`config.mk`:
```
export PLATFORM = asap7
export DESIGN_NAME = dram_cmd_scheduler_flat
export DESIGN_NICKNAME = d
export VERILOG_FILES = /design/src/rtl/dram_cmd_scheduler_if.sv /design/src/rtl/dram_cmd_scheduler.sv /design/src/flat_wrapper.sv
export SDC_FILE = /design/constraint.sdc
export NUM_CORES = 1
export LEC_CHECK = 0
export ABC_AREA = 1
export ABC_CLOCK_PERIOD_IN_PS = 440
export BUFFER_PORTS_ARGS = -buffer_cell BUFx4_ASAP7_75t_R
export CORE_MARGIN = 0.75
export CORE_UTILIZATION = 30
export CORNER = TC
export DETAILED_ROUTE_END_ITERATION = 8
export GPL_TIMING_DRIVEN = 0
export PLACE_DENSITY = 0.49
export SLEW_MARGIN = 10
export SYNTH_ARGS = -nofsm -noshare
export SYNTH_HDL_FRONTEND = slang
export SYNTH_SLANG_ARGS = --single-unit
export TNS_END_PERCENT = 1
```
`constraint.sdc`:
```
# times in ps, capacitances in fF
create_clock -name i_clk -period 440 [get_ports i_clk]
set_input_delay 110 -clock i_clk [delete_from_list [all_inputs] [get_ports i_clk]]
set_output_delay 110 -clock i_clk [all_outputs]
set_load 5 [all_outputs]
```
`src/rtl/dram_cmd_scheduler_if.sv`:
```
// Request handshake from the address stage and command bus toward the bank/row/column decoders.
// The scheduler connects through the slave modport and the request source through the master modport.
interface dram_cmd_scheduler_if #(
  parameter int BW  = 3,
  parameter int RW_ = 7,
  parameter int CW  = 3
);
  logic           req_valid;
  logic           req_ready;
  logic [BW-1:0]  req_bank;
  logic [RW_-1:0] req_row;
  logic [CW-1:0]  req_col;
  logic           req_we;
  logic [2:0]     cmd;
  logic [BW-1:0]  cmd_bank;
  logic [RW_-1:0] cmd_row;
  logic [CW-1:0]  cmd_col;

  modport master (
    output req_valid, req_bank, req_row, req_col, req_we,
    input  req_ready, cmd, cmd_bank, cmd_row, cmd_col
  );

  modport slave (
    input  req_valid, req_bank, req_row, req_col, req_we,
    output req_ready, cmd, cmd_bank, cmd_row, cmd_col
  );
endinterface

```
`src/rtl/dram_cmd_scheduler.sv`:
```
// Open-page DRAM command scheduler: tracks the open row per bank and issues
// ACT/READ/WRITE/PRE with fixed tRCD/tRP spacing, plus PREA/REF refresh with tRFC.
module dram_cmd_scheduler #(
  parameter int NUM_OF_BANKS = 8,
  parameter int NUM_OF_ROWS  = 128,
  parameter int NUM_OF_COLS  = 8,
  parameter int T_RCD        = 2,
  parameter int T_RP         = 2,
  parameter int T_RFC        = 8
) (
  input  logic                i_clk,
  input  logic                i_rst,
  dram_cmd_scheduler_if.slave bus,
  input  logic                i_refresh_req,
  output logic                o_refresh_ack,
  output logic                o_busy
);
  localparam int BW   = $clog2(NUM_OF_BANKS);
  localparam int RW_  = $clog2(NUM_OF_ROWS);
  localparam int CW   = $clog2(NUM_OF_COLS);
  localparam int CNTW = 16;

  localparam logic [2:0] CMD_NOP   = 3'b000;
  localparam logic [2:0] CMD_ACT   = 3'b001;
  localparam logic [2:0] CMD_READ  = 3'b010;
  localparam logic [2:0] CMD_WRITE = 3'b011;
  localparam logic [2:0] CMD_PRE   = 3'b100;
  localparam logic [2:0] CMD_PREA  = 3'b101;
  localparam logic [2:0] CMD_REF   = 3'b110;

  typedef enum logic [3:0] {
    S_IDLE          = 4'd0,
    S_PRE           = 4'd1,
    S_PRE_WAIT      = 4'd2,
    S_ACT           = 4'd3,
    S_ACT_WAIT      = 4'd4,
    S_RW            = 4'd5,
    S_REF_PREA      = 4'd6,
    S_REF_PREA_WAIT = 4'd7,
    S_REF           = 4'd8,
    S_REF_WAIT      = 4'd9
  } state_t;

  state_t                    r_state;
  state_t                    w_state_nxt;
  logic [CNTW-1:0]           r_cnt;
  logic [NUM_OF_BANKS-1:0]   r_open;
  logic [RW_-1:0]            r_open_row [NUM_OF_BANKS];
  logic [BW-1:0]             r_bank;
  logic [RW_-1:0]            r_row;
  logic [CW-1:0]             r_col;
  logic                      r_we;
  logic                      r_ref_pending;
  logic [2:0]                r_cmd;
  logic [BW-1:0]             r_cmd_bank;
  logic [RW_-1:0]            r_cmd_row;
  logic [CW-1:0]             r_cmd_col;
  logic                      r_ack;

  logic                      w_ready;
  logic                      w_accept;
  logic                      w_hit;
  logic                      w_any_open;
  logic                      w_cnt_zero;
  logic [BW-1:0]             w_bank_src;
  logic [RW_-1:0]            w_row_src;
  logic [CW-1:0]             w_col_src;
  logic                      w_we_src;
  logic [2:0]                w_cmd_nxt;
  logic [BW-1:0]             w_cmd_bank_nxt;
  logic [RW_-1:0]            w_cmd_row_nxt;
  logic [CW-1:0]             w_cmd_col_nxt;
  logic                      w_ack_nxt;

  assign w_ready    = (r_state == S_IDLE) && !r_ref_pending;
  assign w_accept   = bus.req_valid && w_ready;
  assign w_hit      = r_open[bus.req_bank] && (r_open_row[bus.req_bank] == bus.req_row);
  assign w_any_open = |r_open;
  assign w_cnt_zero = (r_cnt == {CNTW{1'b0}});

  // A HIT issues on the accept edge itself, so in IDLE the live request fields are used.
  assign w_bank_src = (r_state == S_IDLE) ? bus.req_bank : r_bank;
  assign w_row_src  = (r_state == S_IDLE) ? bus.req_row  : r_row;
  assign w_col_src  = (r_state == S_IDLE) ? bus.req_col  : r_col;
  assign w_we_src   = (r_state == S_IDLE) ? bus.req_we   : r_we;

  // State register
  always_ff @(posedge i_clk) begin
    if (i_rst) begin
      r_state <= S_IDLE;
    end else begin
      r_state <= w_state_nxt;
    end
  end

  // Next-state decision
  always_comb begin
    w_state_nxt = r_state;
    case (r_state)
      S_IDLE: begin
        if (r_ref_pending) begin
          w_state_nxt = w_any_open ? S_REF_PREA : S_REF;
        end else if (w_accept) begin
          if (w_hit) begin
            w_state_nxt = S_RW;
          end else begin
            w_state_nxt = r_open[bus.req_bank] ? S_PRE : S_ACT;
          end
        end else begin
          w_state_nxt = S_IDLE;
        end
      end
      S_PRE, S_PRE_WAIT:           w_state_nxt = w_cnt_zero ? S_ACT : S_PRE_WAIT;
      S_ACT, S_ACT_WAIT:           w_state_nxt = w_cnt_zero ? S_RW  : S_ACT_WAIT;
      S_RW:                        w_state_nxt = S_IDLE;
      S_REF_PREA, S_REF_PREA_WAIT: w_state_nxt = w_cnt_zero ? S_REF : S_REF_PREA_WAIT;
      S_REF, S_REF_WAIT:           w_state_nxt = w_cnt_zero ? S_IDLE : S_REF_WAIT;
      default:                     w_state_nxt = S_IDLE;
    endcase
  end

  // Command for the state being entered; address fields hold unless the command uses them
  always_comb begin
    w_cmd_nxt      = CMD_NOP;
    w_cmd_bank_nxt = r_cmd_bank;
    w_cmd_row_nxt  = r_cmd_row;
    w_cmd_col_nxt  = r_cmd_col;
    case (w_state_nxt)
      S_PRE: begin
        w_cmd_nxt      = CMD_PRE;
        w_cmd_bank_nxt = w_bank_src;
      end
      S_ACT: begin
        w_cmd_nxt      = CMD_ACT;
        w_cmd_bank_nxt = w_bank_src;
        w_cmd_row_nxt  = w_row_src;
      end
      S_RW: begin
        w_cmd_nxt      = w_we_src ? CMD_WRITE : CMD_READ;
        w_cmd_bank_nxt = w_bank_src;
        w_cmd_col_nxt  = w_col_src;
      end
      S_REF_PREA: w_cmd_nxt = CMD_PREA;
      S_REF:      w_cmd_nxt = CMD_REF;
      default:    w_cmd_nxt = CMD_NOP;
    endcase
    w_ack_nxt = ((r_state == S_REF) || (r_state == S_REF_WAIT)) && w_cnt_zero;
  end

  // Registered command bus and refresh acknowledge
  always_ff @(posedge i_clk) begin
    if (i_rst) begin
      r_cmd      <= CMD_NOP;
      r_cmd_bank <= {BW{1'b0}};
      r_cmd_row  <= {RW_{1'b0}};
      r_cmd_col  <= {CW{1'b0}};
      r_ack      <= 1'b0;
    end else begin
      r_cmd      <= w_cmd_nxt;
      r_cmd_bank <= w_cmd_bank_nxt;
      r_cmd_row  <= w_cmd_row_nxt;
      r_cmd_col  <= w_cmd_col_nxt;
      r_ack      <= w_ack_nxt;
    end
  end

  // Spacing counter: loaded with T-1 as a command issues, then counts down to zero
  always_ff @(posedge i_clk) begin
    if (i_rst) begin
      r_cnt <= {CNTW{1'b0}};
    end else begin
      case (w_state_nxt)
        S_PRE, S_REF_PREA: r_cnt <= CNTW'(T_RP - 1);
        S_ACT:             r_cnt <= CNTW'(T_RCD - 1);
        S_REF:             r_cnt <= CNTW'(T_RFC - 1);
        default: begin
          if (!w_cnt_zero) begin
            r_cnt <= r_cnt - CNTW'(1);
          end else begin
            r_cnt <= r_cnt;
          end
        end
      endcase
    end
  end

  // Open-row table, latched request and refresh-pending flag
  always_ff @(posedge i_clk) begin
    if (i_rst) begin
      r_open        <= {NUM_OF_BANKS{1'b0}};
      r_bank        <= {BW{1'b0}};
      r_row         <= {RW_{1'b0}};
      r_col         <= {CW{1'b0}};
      r_we          <= 1'b0;
      r_ref_pending <= 1'b0;
      for (int i = 0; i < NUM_OF_BANKS; i++) begin
        r_open_row[i] <= {RW_{1'b0}};
      end
    end else begin
      if (w_state_nxt == S_REF_PREA) begin
        r_open <= {NUM_OF_BANKS{1'b0}};
      end else if (w_state_nxt == S_ACT) begin
        r_open[w_bank_src]     <= 1'b1;
        r_open_row[w_bank_src] <= w_row_src;
      end else if (w_state_nxt == S_PRE) begin
        r_open[w_bank_src] <= 1'b0;
      end else begin
        r_open <= r_open;
      end
      if (w_accept) begin
        r_bank <= bus.req_bank;
        r_row  <= bus.req_row;
        r_col  <= bus.req_col;
        r_we   <= bus.req_we;
      end
      // A new pulse on the REF edge wins so that it is not lost.
      if (i_refresh_req) begin
        r_ref_pending <= 1'b1;
      end else if (w_state_nxt == S_REF) begin
        r_ref_pending <= 1'b0;
      end else begin
        r_ref_pending <= r_ref_pending;
      end
    end
  end

  assign bus.req_ready = w_ready;
  assign bus.cmd       = r_cmd;
  assign bus.cmd_bank  = r_cmd_bank;
  assign bus.cmd_row   = r_cmd_row;
  assign bus.cmd_col   = r_cmd_col;
  assign o_refresh_ack = r_ack;
  assign o_busy        = (r_state != S_IDLE);
endmodule

```
`src/flat_wrapper.sv`:
```
// flat-port wrapper written by rule: the top's interface ports become plain ports
module dram_cmd_scheduler_flat 
#(
  parameter int NUM_OF_BANKS = 8,
  parameter int NUM_OF_ROWS  = 128,
  parameter int NUM_OF_COLS  = 8,
  parameter int T_RCD        = 2,
  parameter int T_RP         = 2,
  parameter int T_RFC        = 8
)
  (i_clk, i_rst, i_refresh_req, o_refresh_ack, o_busy, bus_req_valid, bus_req_bank, bus_req_row, bus_req_col, bus_req_we, bus_req_ready, bus_cmd, bus_cmd_bank, bus_cmd_row, bus_cmd_col);
  dram_cmd_scheduler_if #(.BW(3), .RW_(7), .CW(3)) bus_i ();
  input  logic i_clk;
  input  logic i_rst;
  input  logic i_refresh_req;
  output logic o_refresh_ack;
  output logic o_busy;
  input wire logic [$bits(bus_i.req_valid)-1:0] bus_req_valid;
  input wire logic [$bits(bus_i.req_bank)-1:0] bus_req_bank;
  input wire logic [$bits(bus_i.req_row)-1:0] bus_req_row;
  input wire logic [$bits(bus_i.req_col)-1:0] bus_req_col;
  input wire logic [$bits(bus_i.req_we)-1:0] bus_req_we;
  output wire logic [$bits(bus_i.req_ready)-1:0] bus_req_ready;
  output wire logic [$bits(bus_i.cmd)-1:0] bus_cmd;
  output wire logic [$bits(bus_i.cmd_bank)-1:0] bus_cmd_bank;
  output wire logic [$bits(bus_i.cmd_row)-1:0] bus_cmd_row;
  output wire logic [$bits(bus_i.cmd_col)-1:0] bus_cmd_col;
  assign bus_i.req_valid = bus_req_valid;
  assign bus_i.req_bank = bus_req_bank;
  assign bus_i.req_row = bus_req_row;
  assign bus_i.req_col = bus_req_col;
  assign bus_i.req_we = bus_req_we;
  assign bus_req_ready = bus_i.req_ready;
  assign bus_cmd = bus_i.cmd;
  assign bus_cmd_bank = bus_i.cmd_bank;
  assign bus_cmd_row = bus_i.cmd_row;
  assign bus_cmd_col = bus_i.cmd_col;
  dram_cmd_scheduler #(.NUM_OF_BANKS(NUM_OF_BANKS), .NUM_OF_ROWS(NUM_OF_ROWS), .NUM_OF_COLS(NUM_OF_COLS), .T_RCD(T_RCD), .T_RP(T_RP), .T_RFC(T_RFC)) u_core (.i_clk(i_clk), .i_rst(i_rst), .bus(bus_i), .i_refresh_req(i_refresh_req), .o_refresh_ack(o_refresh_ack), .o_busy(o_busy));
endmodule
```
# Word level (Yosys, flattened, before mapping)
# Memories as Yosys holds them, arrays and structs flattened.
# Cells that the tools add are included.
# totals
ff_bits	60
latch_bits	0
ramBits	56
rom_bits	0
input_bits	18
output_inout_bits	19
word_cells	92
mem_count	1
# classes
add_sub_neg	1
mul	0
div_mod_pow	0
order_cmp	3
eq_ne	15
shift	0
n_mux	35
n_bitwise	3
reduce_logical	21
# memory_table
name	words	word_bits	read_ports	rd_clocked_by_memory_dff	wr	line_no	text
u_core.r_open_row	8	7	1	0	8	dram_cmd_scheduler.sv:48	logic [RW_-1:0] r_open_row [NUM_OF_BANKS];
# op_table
operator	n
$pmux 16 s2	1
$mux 4	6
$eq 4x3->1 const B	5
$pmux 4 s5	1
$logic_not 16->1	1
$mux 16	1
$mux 8	2
$sub 16x1->16 const B	1
$mux 1	15
$pmux 3 s5	1
$mux 7	2
$eq 4x2->1 const B	3
$eq 4x4->1 const B	3
$reduce_or 2->1	5
$mux 3	3
$and 8x8->8	1
$eq 4x1->1 const B	2
$lt 3x4->1 const B	2
$not 8->8	1
$or 8x8->8	1
$reduce_or 8->1	1
$eq 7x7->1	1
$reduce_or 7->1	1
$reduce_or 3->1	2
11 further kinds	16

# Longest topological paths before layout
# Gate-level depths: netlist of the first run.
# logic_depth
word_depth	14
depth_mapped	18
mapped_depth_nobuf	16

# Least setup slack after synthesis of the first run
# OpenSTA, ideal clock, no wires.
# synth_timing
kind	input -> register
from	input port bus_req_bank[0]
to	memory u_core.r_open_row[7][0]
setup_ps	20.8
arrival_time_ps	444.8
t_required_ps	419.2
slack_ps	-25.6
cell_stages	18
n_path_buf	3
cell_sequence	BUFx6f -> INVx3 -> BUFx6f -> AOI21x1 -> AOI21x1 -> NAND2x1 -> AOI21x1 -> INVx2 -> NAND2x1 -> NAND2x1 -> NOR2x1 -> AOI21x1 -> OAI21x1 -> NOR3x2 -> BUFx6f -> AOI21x1 -> NAND2x1 -> NAND2x1
# synth_lines
element	line_no	text
start: declaration	flat_wrapper.sv:19	input wire logic [$bits(bus_i.req_bank)-1:0] bus_req_bank;
end: declaration	dram_cmd_scheduler.sv:48	

==> results.ini, run 1 <==
[status]
outcome = complete, no violations

[flow_run]
cap_viol_max_count = 0

[detailed_routing]
m4WireLength_um = 134
ant_nets = 0
wirelength_m2_mm = 1.24
via_per_inst = 6.92
drtPass1Iterations = 3
wl_m3_mm = 1.33
routedWlPerCell_um = 2.45
drt_iter0_markers = 108
num_vias = 7712
drc = 0
wl_mm = 2.74

[clock_tree]
clock-sinks = 116
tritoncts = built
root_buffer = BUFx4
htreeDepth = 4
cts_buffer_depth = 2
clock_latency_ps = 85
path_clk_slew_ps = 14
cts_buffers = 17
postCtsHoldBufs = 0

[timing]
finalCriticalPeriod_ps = 425
maxSlewHeadroom_pct = 58.5
finalCritPeriodShare_pct = 96.7
drv_slew = 0
worstMarginPinSlew_ps = 133
finClkSkew_ps = 5.77
setup_viol = 0
fmax_mhz = 2350
finalHoldViolCount = 0
rsz0062_at_grt = yes

[critical_path]
slowest_stage = BUFx4f
ff2ff_path_depth = 14
cp.arrival_ps = 488
reg2reg_setup_slack_ps = 18
crit_path_max_fanout = 10
path_class = input pin to flop
worstPathCellList = BUFx4 > INVx1 > BUFx4f > AOI21x1 > NAND2x1 > AOI21x1 > NOR2x1 > NAND2x1 > NOR2x1 > AOI21x1 > OAI21x1 > NOR3x2 > BUFx6f > NAND2x1 > NAND2x2 > OAI21x1
max_stage_delay_ps = 45
endpoint_kind = flop
timing.rr.end = u_core.r_cnt[12]$_SDFFE_PP0P_
r2r-start = u_core.r_cnt[1]$_SDFFE_PP0P_
cp.required_ps = 503
crit_path_start_kind = input pin

[pwr]
p_leak_nw = 112
power.density_nw_per_um2 = 15200
vdd_drop_max_uv = 5220

[placed_design]
dp_hpwl_mm = 2.11
gp_congestion = 0.551
place_area_um2 = 121
numPortBuffers = 34

[floorplan]
core_um2 = 372
fp.dieW_um = 20.9
std_cell_rows = 71
top_level_ports = 37
die_area_um2 = 437
dieHeight_um = 20.9
start_util_pct = 30.4

[grt]
grt_max_degree = 17
grt_pass1_vias = 7053
grt_usage_pct = 7.86
overflow = 0
grt_pass1_wl_mm = 4.13

[synth]
synth.distinct_cells = 34
async_reset_ff_share_pct = 0
synth_fp_nets = 914
synth_area_um2 = 113
syn_area_per_cell_um2 = 0.126
synth_seq_cells = 116
synth_cells = 896
ys_seq_area_share_pct = 29.9
synth_flop_cell = DFFHQNx1
yosysWarnings = 1

[cells_and_area]
final_area_um2 = 128
antenna_cells = 0
fill_cells = 1791
drive_gt1_share_pct = 22.9
final_core_util_pct = 34.4
area_growth_pct = 13.2
layout.nets = 979

[worst_hold_path]
hold_path_startpoint = u_core.r_open_row[1][1]$_SDFFCE_PN0P_
hold_end = u_core.r_open_row[1][1]$_SDFFCE_PN0P_
hp-class = flop to flop
holdPathStages = 1

[cell usage after synthesis, types with 3 or more instances]
| cell type | count | area (um^2) |
|---|---|---|
| AND2x4 | 3 | 0.437 |
| XOR2x2 | 3 | 0.481 |
| OA21x2 | 13 | 1.33 |
| NAND2x1 | 95 | 8.31 |
| OR2x2 | 3 | 0.262 |
| AOI21x1 | 103 | 12.0 |
| AND3x1 | 23 | 2.01 |
| BUFx2 | 33 | 2.41 |
| AND2x2 | 23 | 2.01 |
| AOI211x1 | 3 | 0.525 |
| NAND3x1 | 61 | 9.78 |
| XNOR2x2 | 3 | 0.481 |
| OAI21x1 | 116 | 13.5 |
| BUFx12f | 7 | 1.84 |
| INVx1 | 98 | 4.29 |
| OA211x2 | 4 | 0.467 |
| NAND2x2 | 20 | 2.92 |
| BUFx6f | 6 | 0.875 |
| OR3x1 | 5 | 0.437 |
| NOR3x1 | 3 | 0.481 |
| AO21x1 | 47 | 4.11 |
| INVx2 | 6 | 0.350 |
| BUFx3 | 9 | 0.787 |
| AND4x1 | 11 | 1.12 |
| NOR2x1 | 71 | 6.21 |
| DFFHQNx1 | 116 | 33.8 |
[state kept, by name, indices dropped and copies added (netlist names)]
signal / cells
u_core.r_ref_pending: 1
u_core.r_col: 3
u_core.bus.cmd_row: 7
u_core.r_open_row: 56
u_core.r_we: 1
u_core.bus.cmd_bank: 3
u_core.o_refresh_ack: 1
u_core.bus.cmd_col: 3
u_core.r_cnt: 16
u_core.r_open: 8
u_core.r_row: 7
u_core.r_bank: 3
u_core.r_state: 4
u_core.bus.cmd: 3
[cell type report]
type	count	area, um^2	area share, %
multi-input cells	617	68.2	53.3
well taps	142	4.14	3.24
repair buffers	46	4.69	3.67
plain buffers	57	6.33	4.95
flip-flops and latches	116	33.8	26.5
clock inverters	4	0.292	0.228
inverters	106	4.94	3.86
clock buffers	27	5.50	4.30
[where the power goes]
group          internal, mW  switching (mW)
clock network         0.260           0.136
logic                 0.373           0.694
registers             0.432          0.0493
total                  1.07           0.879
[how the worst max path moves through the flow]
stage | start | to | slack [ps] | depth (start not counted)
floorplan | bus_req_bank[0] | u_core.r_open_row[7][0]$_SDFFCE_PN0P_ | -26 | 18
global placement | bus_req_bank[2] | u_core.r_open_row[7][0]$_SDFFCE_PN0P_ | -111 | 15
detailed placement | bus_req_bank[2] | u_core.r_open_row[7][0]$_SDFFCE_PN0P_ | -107 | 15
CTS | u_core.r_state[1]$_SDFF_PP0_ | u_core.r_open_row[4][3]$_SDFFCE_PN0P_ | 4 | 15
global route | u_core.r_cnt[1]$_SDFFE_PP0P_ | u_core.r_open_row[5][0]$_SDFFCE_PN0P_ | -2 | 16
finish | bus_req_bank[2] | u_core.r_open_row[3][5]$_SDFFCE_PN0P_ | 15 | 16
[layer usage]
metal / vias to the layer above / track usage [%] / part of all wire, %
M5: 0 / 1.59 / 1.5
M6: 0 / 0 / 0
M7: - / 0 / 0
M2: 4341 / 19.2 / 45
M4: 45 / 1.84 / 4.9
M3: 246 / 15.6 / 48
M1: 3080 / - / -
[cells in the final DEF, fill, tap and decap left out, drive strengths merged, types with 4 or more instances in the layout]
cell type / count
NOR3: 4
INV: 110
NOR2: 73
NAND2: 115
DFFHQN: 116
BUF: 130
AO21: 47
AND4: 11
OA211: 4
AOI21: 103
NAND3: 62
AND2: 26
AND3: 23
OA21: 13
OAI21: 116
OR3: 5
[cell families after synthesis]
logic type / share of synthesized area (%)
simple gates: 31.1
xor+xnor: 0.852
flops: 29.9
buf+inv: 9.77
compound gates: 28.3
[worst max-delay path: cells and delay by family]
| kind | cells | cell delay, ps |
|---|---|---|
| buf+inv | 4 | 137 |
| simple gates | 7 | 130 |
| compound gates | 5 | 102 |
[what timing repair did]
item | 4_1_cts | 5_1_grt
pin swaps | 4 | 8
setup buffers | 6 | 6
endpoints found under the setup margin | 83 | 80
resized for setup | 6 | 9
[per-stage QoR]
stage	hold slack, ps	cells	setup WS (ps)	TNS, ps	total power, mW
final	53.5	1115	14.5	0	1.94
after global routing	54.9	1115	-2.40	-3.50	2.02
after CTS	54.0	1109	4.00	0	1.93
after detailed placement	53.1	1072	-107	-7609	1.52
after global placement	53.2	1072	-111	-7723	1.52
after floorplan	51.3	896	-25.6	-973	1.34
Note: power is estimated with default switching activity, not from simulation.
==> inputs of run 2 (changes only) <==
Settings changed: CORE_ASPECT_RATIO set to 1.1, CORE_UTILIZATION 30 to 56, PLACE_DENSITY 0.49 to 0.78.
==> run 2 against run 1 <==
  * Clock power decreased by 2%
  * First-iteration DRC count increased by 14%
  * Routed wire length down 13%
  * Critical path depth stayed put
  * Worst setup slack worse by 2.3 ps
  * Register-to-register slack about the same
  * Critical path type unchanged
  * Largest cell class unchanged
  * Highest routed layer unchanged
==> results.ini, run 2 (same netlist as run 1, synthesis figures left out) <==
[status]
outcome = complete, no violations

[clock_tree]
tritoncts = built
cts_buffer_depth = 2
htreeDepth = 4
clock-sinks = 116
cts_buffers = 17
postCtsHoldBufs = 0
clock_latency_ps = 84
path_clk_slew_ps = 14
root_buffer = BUFx4

[critical_path]
endpoint_kind = flop
path_class = input pin to flop
cp.required_ps = 500
cp.arrival_ps = 488
cp-startpoint = bus_req_bank[2]
max_stage_delay_ps = 50
cpLargestDelayFamily = buffers and inverters
crit_path_max_fanout = 10
worstPathCellList = BUFx4 > INVx1 > BUFx3 > AOI21x1 > NAND2x1 > AOI21x1 > NOR2x1 > NAND2x1 > NOR2x1 > AOI21x1 > OAI21x1 > NOR3x2 > BUFx6f > NAND2x1 > NAND2x2 > OAI21x1
crit_buf_inv = 4
crit_path_start_kind = input pin
r2r-start = u_core.r_state[1]$_SDFF_PP0_
slowest_stage = BUFx3

[timing]
setup_viol = 0
hold_ws_ps = 53.2
finClkSkew_ps = 6.01
finalHoldViolCount = 0
finalCriticalPeriod_ps = 428
fmax_mhz = 2340
worstMarginPinSlew_ps = 132
finalCritPeriodShare_pct = 97.2
drv_slew = 0
maxSlewHeadroom_pct = 58.8

[cells_and_area]
regMostFlops = u_core.r_open_row
multiInputGateArea_um2 = 68.1
fill_cells = 1071
layout.nets = 980
largest_reg_flops = 56
final_area_um2 = 127
seqCellArea_um2 = 33.9
layout.cells.most_common = OAI21x1
final_cell_mix = 116 x OAI21x1, 114 x DFFHQNx1, 103 x AOI21x1, 95 x INVx1, 95 x NAND2x1
area_growth_pct = 12.2
top_regs = u_core.r_open_row (56), u_core.r_cnt (16), u_core.r_open (8)
antenna_cells = 0
drive_gt1_share_pct = 23.0

[floorplan]
dieHeight_um = 16.4
die_area_um2 = 247
top_level_ports = 37
start_util_pct = 57.4
core_um2 = 197
fp.dieW_um = 15.0
std_cell_rows = 54

[detailed_routing]
routedWlPerCell_um = 2.20
ant_nets = 0
drtPass1Iterations = 4
drt_iter0_markers = 123
drc = 0
wl_mm = 2.38
num_vias = 7900
via_per_inst = 7.30

[pwr]
p_leak_nw = 112
vdd_drop_max_uv = 6570
power.density_nw_per_um2 = 15300

[placed_design]
place_area_um2 = 120
gp_congestion = 0.583
numPortBuffers = 34
dp_hpwl_mm = 1.81

[grt]
grt_max_degree = 17
grt_pass1_wl_mm = 3.72
grt_pass1_vias = 7092
overflow = 0
grt_usage_pct = 12.1

[flow_run]
cap_viol_max_count = 0

[worst_hold_path]
hold_path_startpoint = u_core.r_open_row[1][1]$_SDFFCE_PN0P_
hp-class = flop to flop

-- run 2: repair_timing --
action | in CTS | in global routing
setup buffers | 5 | 8
setup endpoints to repair | 81 | 73
endpoints found under the hold margin | 0 | 0
gates resized for setup | 5 | 9
pin swaps | 2 | 9
-- run 2: metal layers --
layer | global-route usage (%) | wire length [um] | vias to the layer above
M2 | 29.9 | 959 | 4352
M4 | 3.00 | 208 | 50
M3 | 23.9 | 1180 | 416
M7 | 0 | 0 | -
M6 | 0 | 0 | 0
M1 | - | - | 3082
M5 | 2.19 | 32 | 0
-- run 2: final cells by class --
class	instances	share of cell area [%]
multi-input cells	617	53.7
flip-flops and latches	116	26.7
plain buffers	57	4.96
clock buffers	27	4.29
inverters	106	3.90
repair buffers	47	3.72
well taps	108	2.48
clock inverters	4	0.230
-- run 2: worst reg2reg max path, delay by kind of cell, from the launching register on --
family          cells  stage delay, ps
simple gates        9             252
compound gates      2              50
flops               1              65
buf+inv             2              49
-- run 2: final timing paths --
path	endpoint	slack, ps	cells past startpoint
worst max-delay path	u_core.r_open_row[3][3]$_SDFFCE_PN0P_	12	16
worst min-delay path	u_core.r_open_row[1][1]$_SDFFCE_PN0P_	53	1
worst max register to register	u_core.bus.cmd[1]$_SDFF_PP0_	17	13
worst min register to register	u_core.r_open_row[1][1]$_SDFFCE_PN0P_	53	1
-- run 2: report_power, final --
group	internal, mW	leakage, nW	total, mW	switching, mW
registers	0.433	25.7	0.482	0.0489
clock network	0.258	8.41	0.390	0.133
logic	0.376	77.4	1.06	0.687
-- run 2: per-stage QoR --
step | total power, mW | TNS [ps] | util (%) | setup slack, ps | instances
final | 1.93 | 0 | 64.4 | 12.2 | 1082
after global routing | 2.00 | -0.227 | 64.4 | -0.117 | 1082
after CTS | 1.90 | 0 | 64.0 | 1.67 | 1074
after detailed placement | 1.50 | -6603 | 60.8 | -94.1 | 1038
after global placement | 1.49 | -6385 | 60.8 | -92.0 | 1038
after floorplan | 1.34 | -973 | - | -25.6 | 896
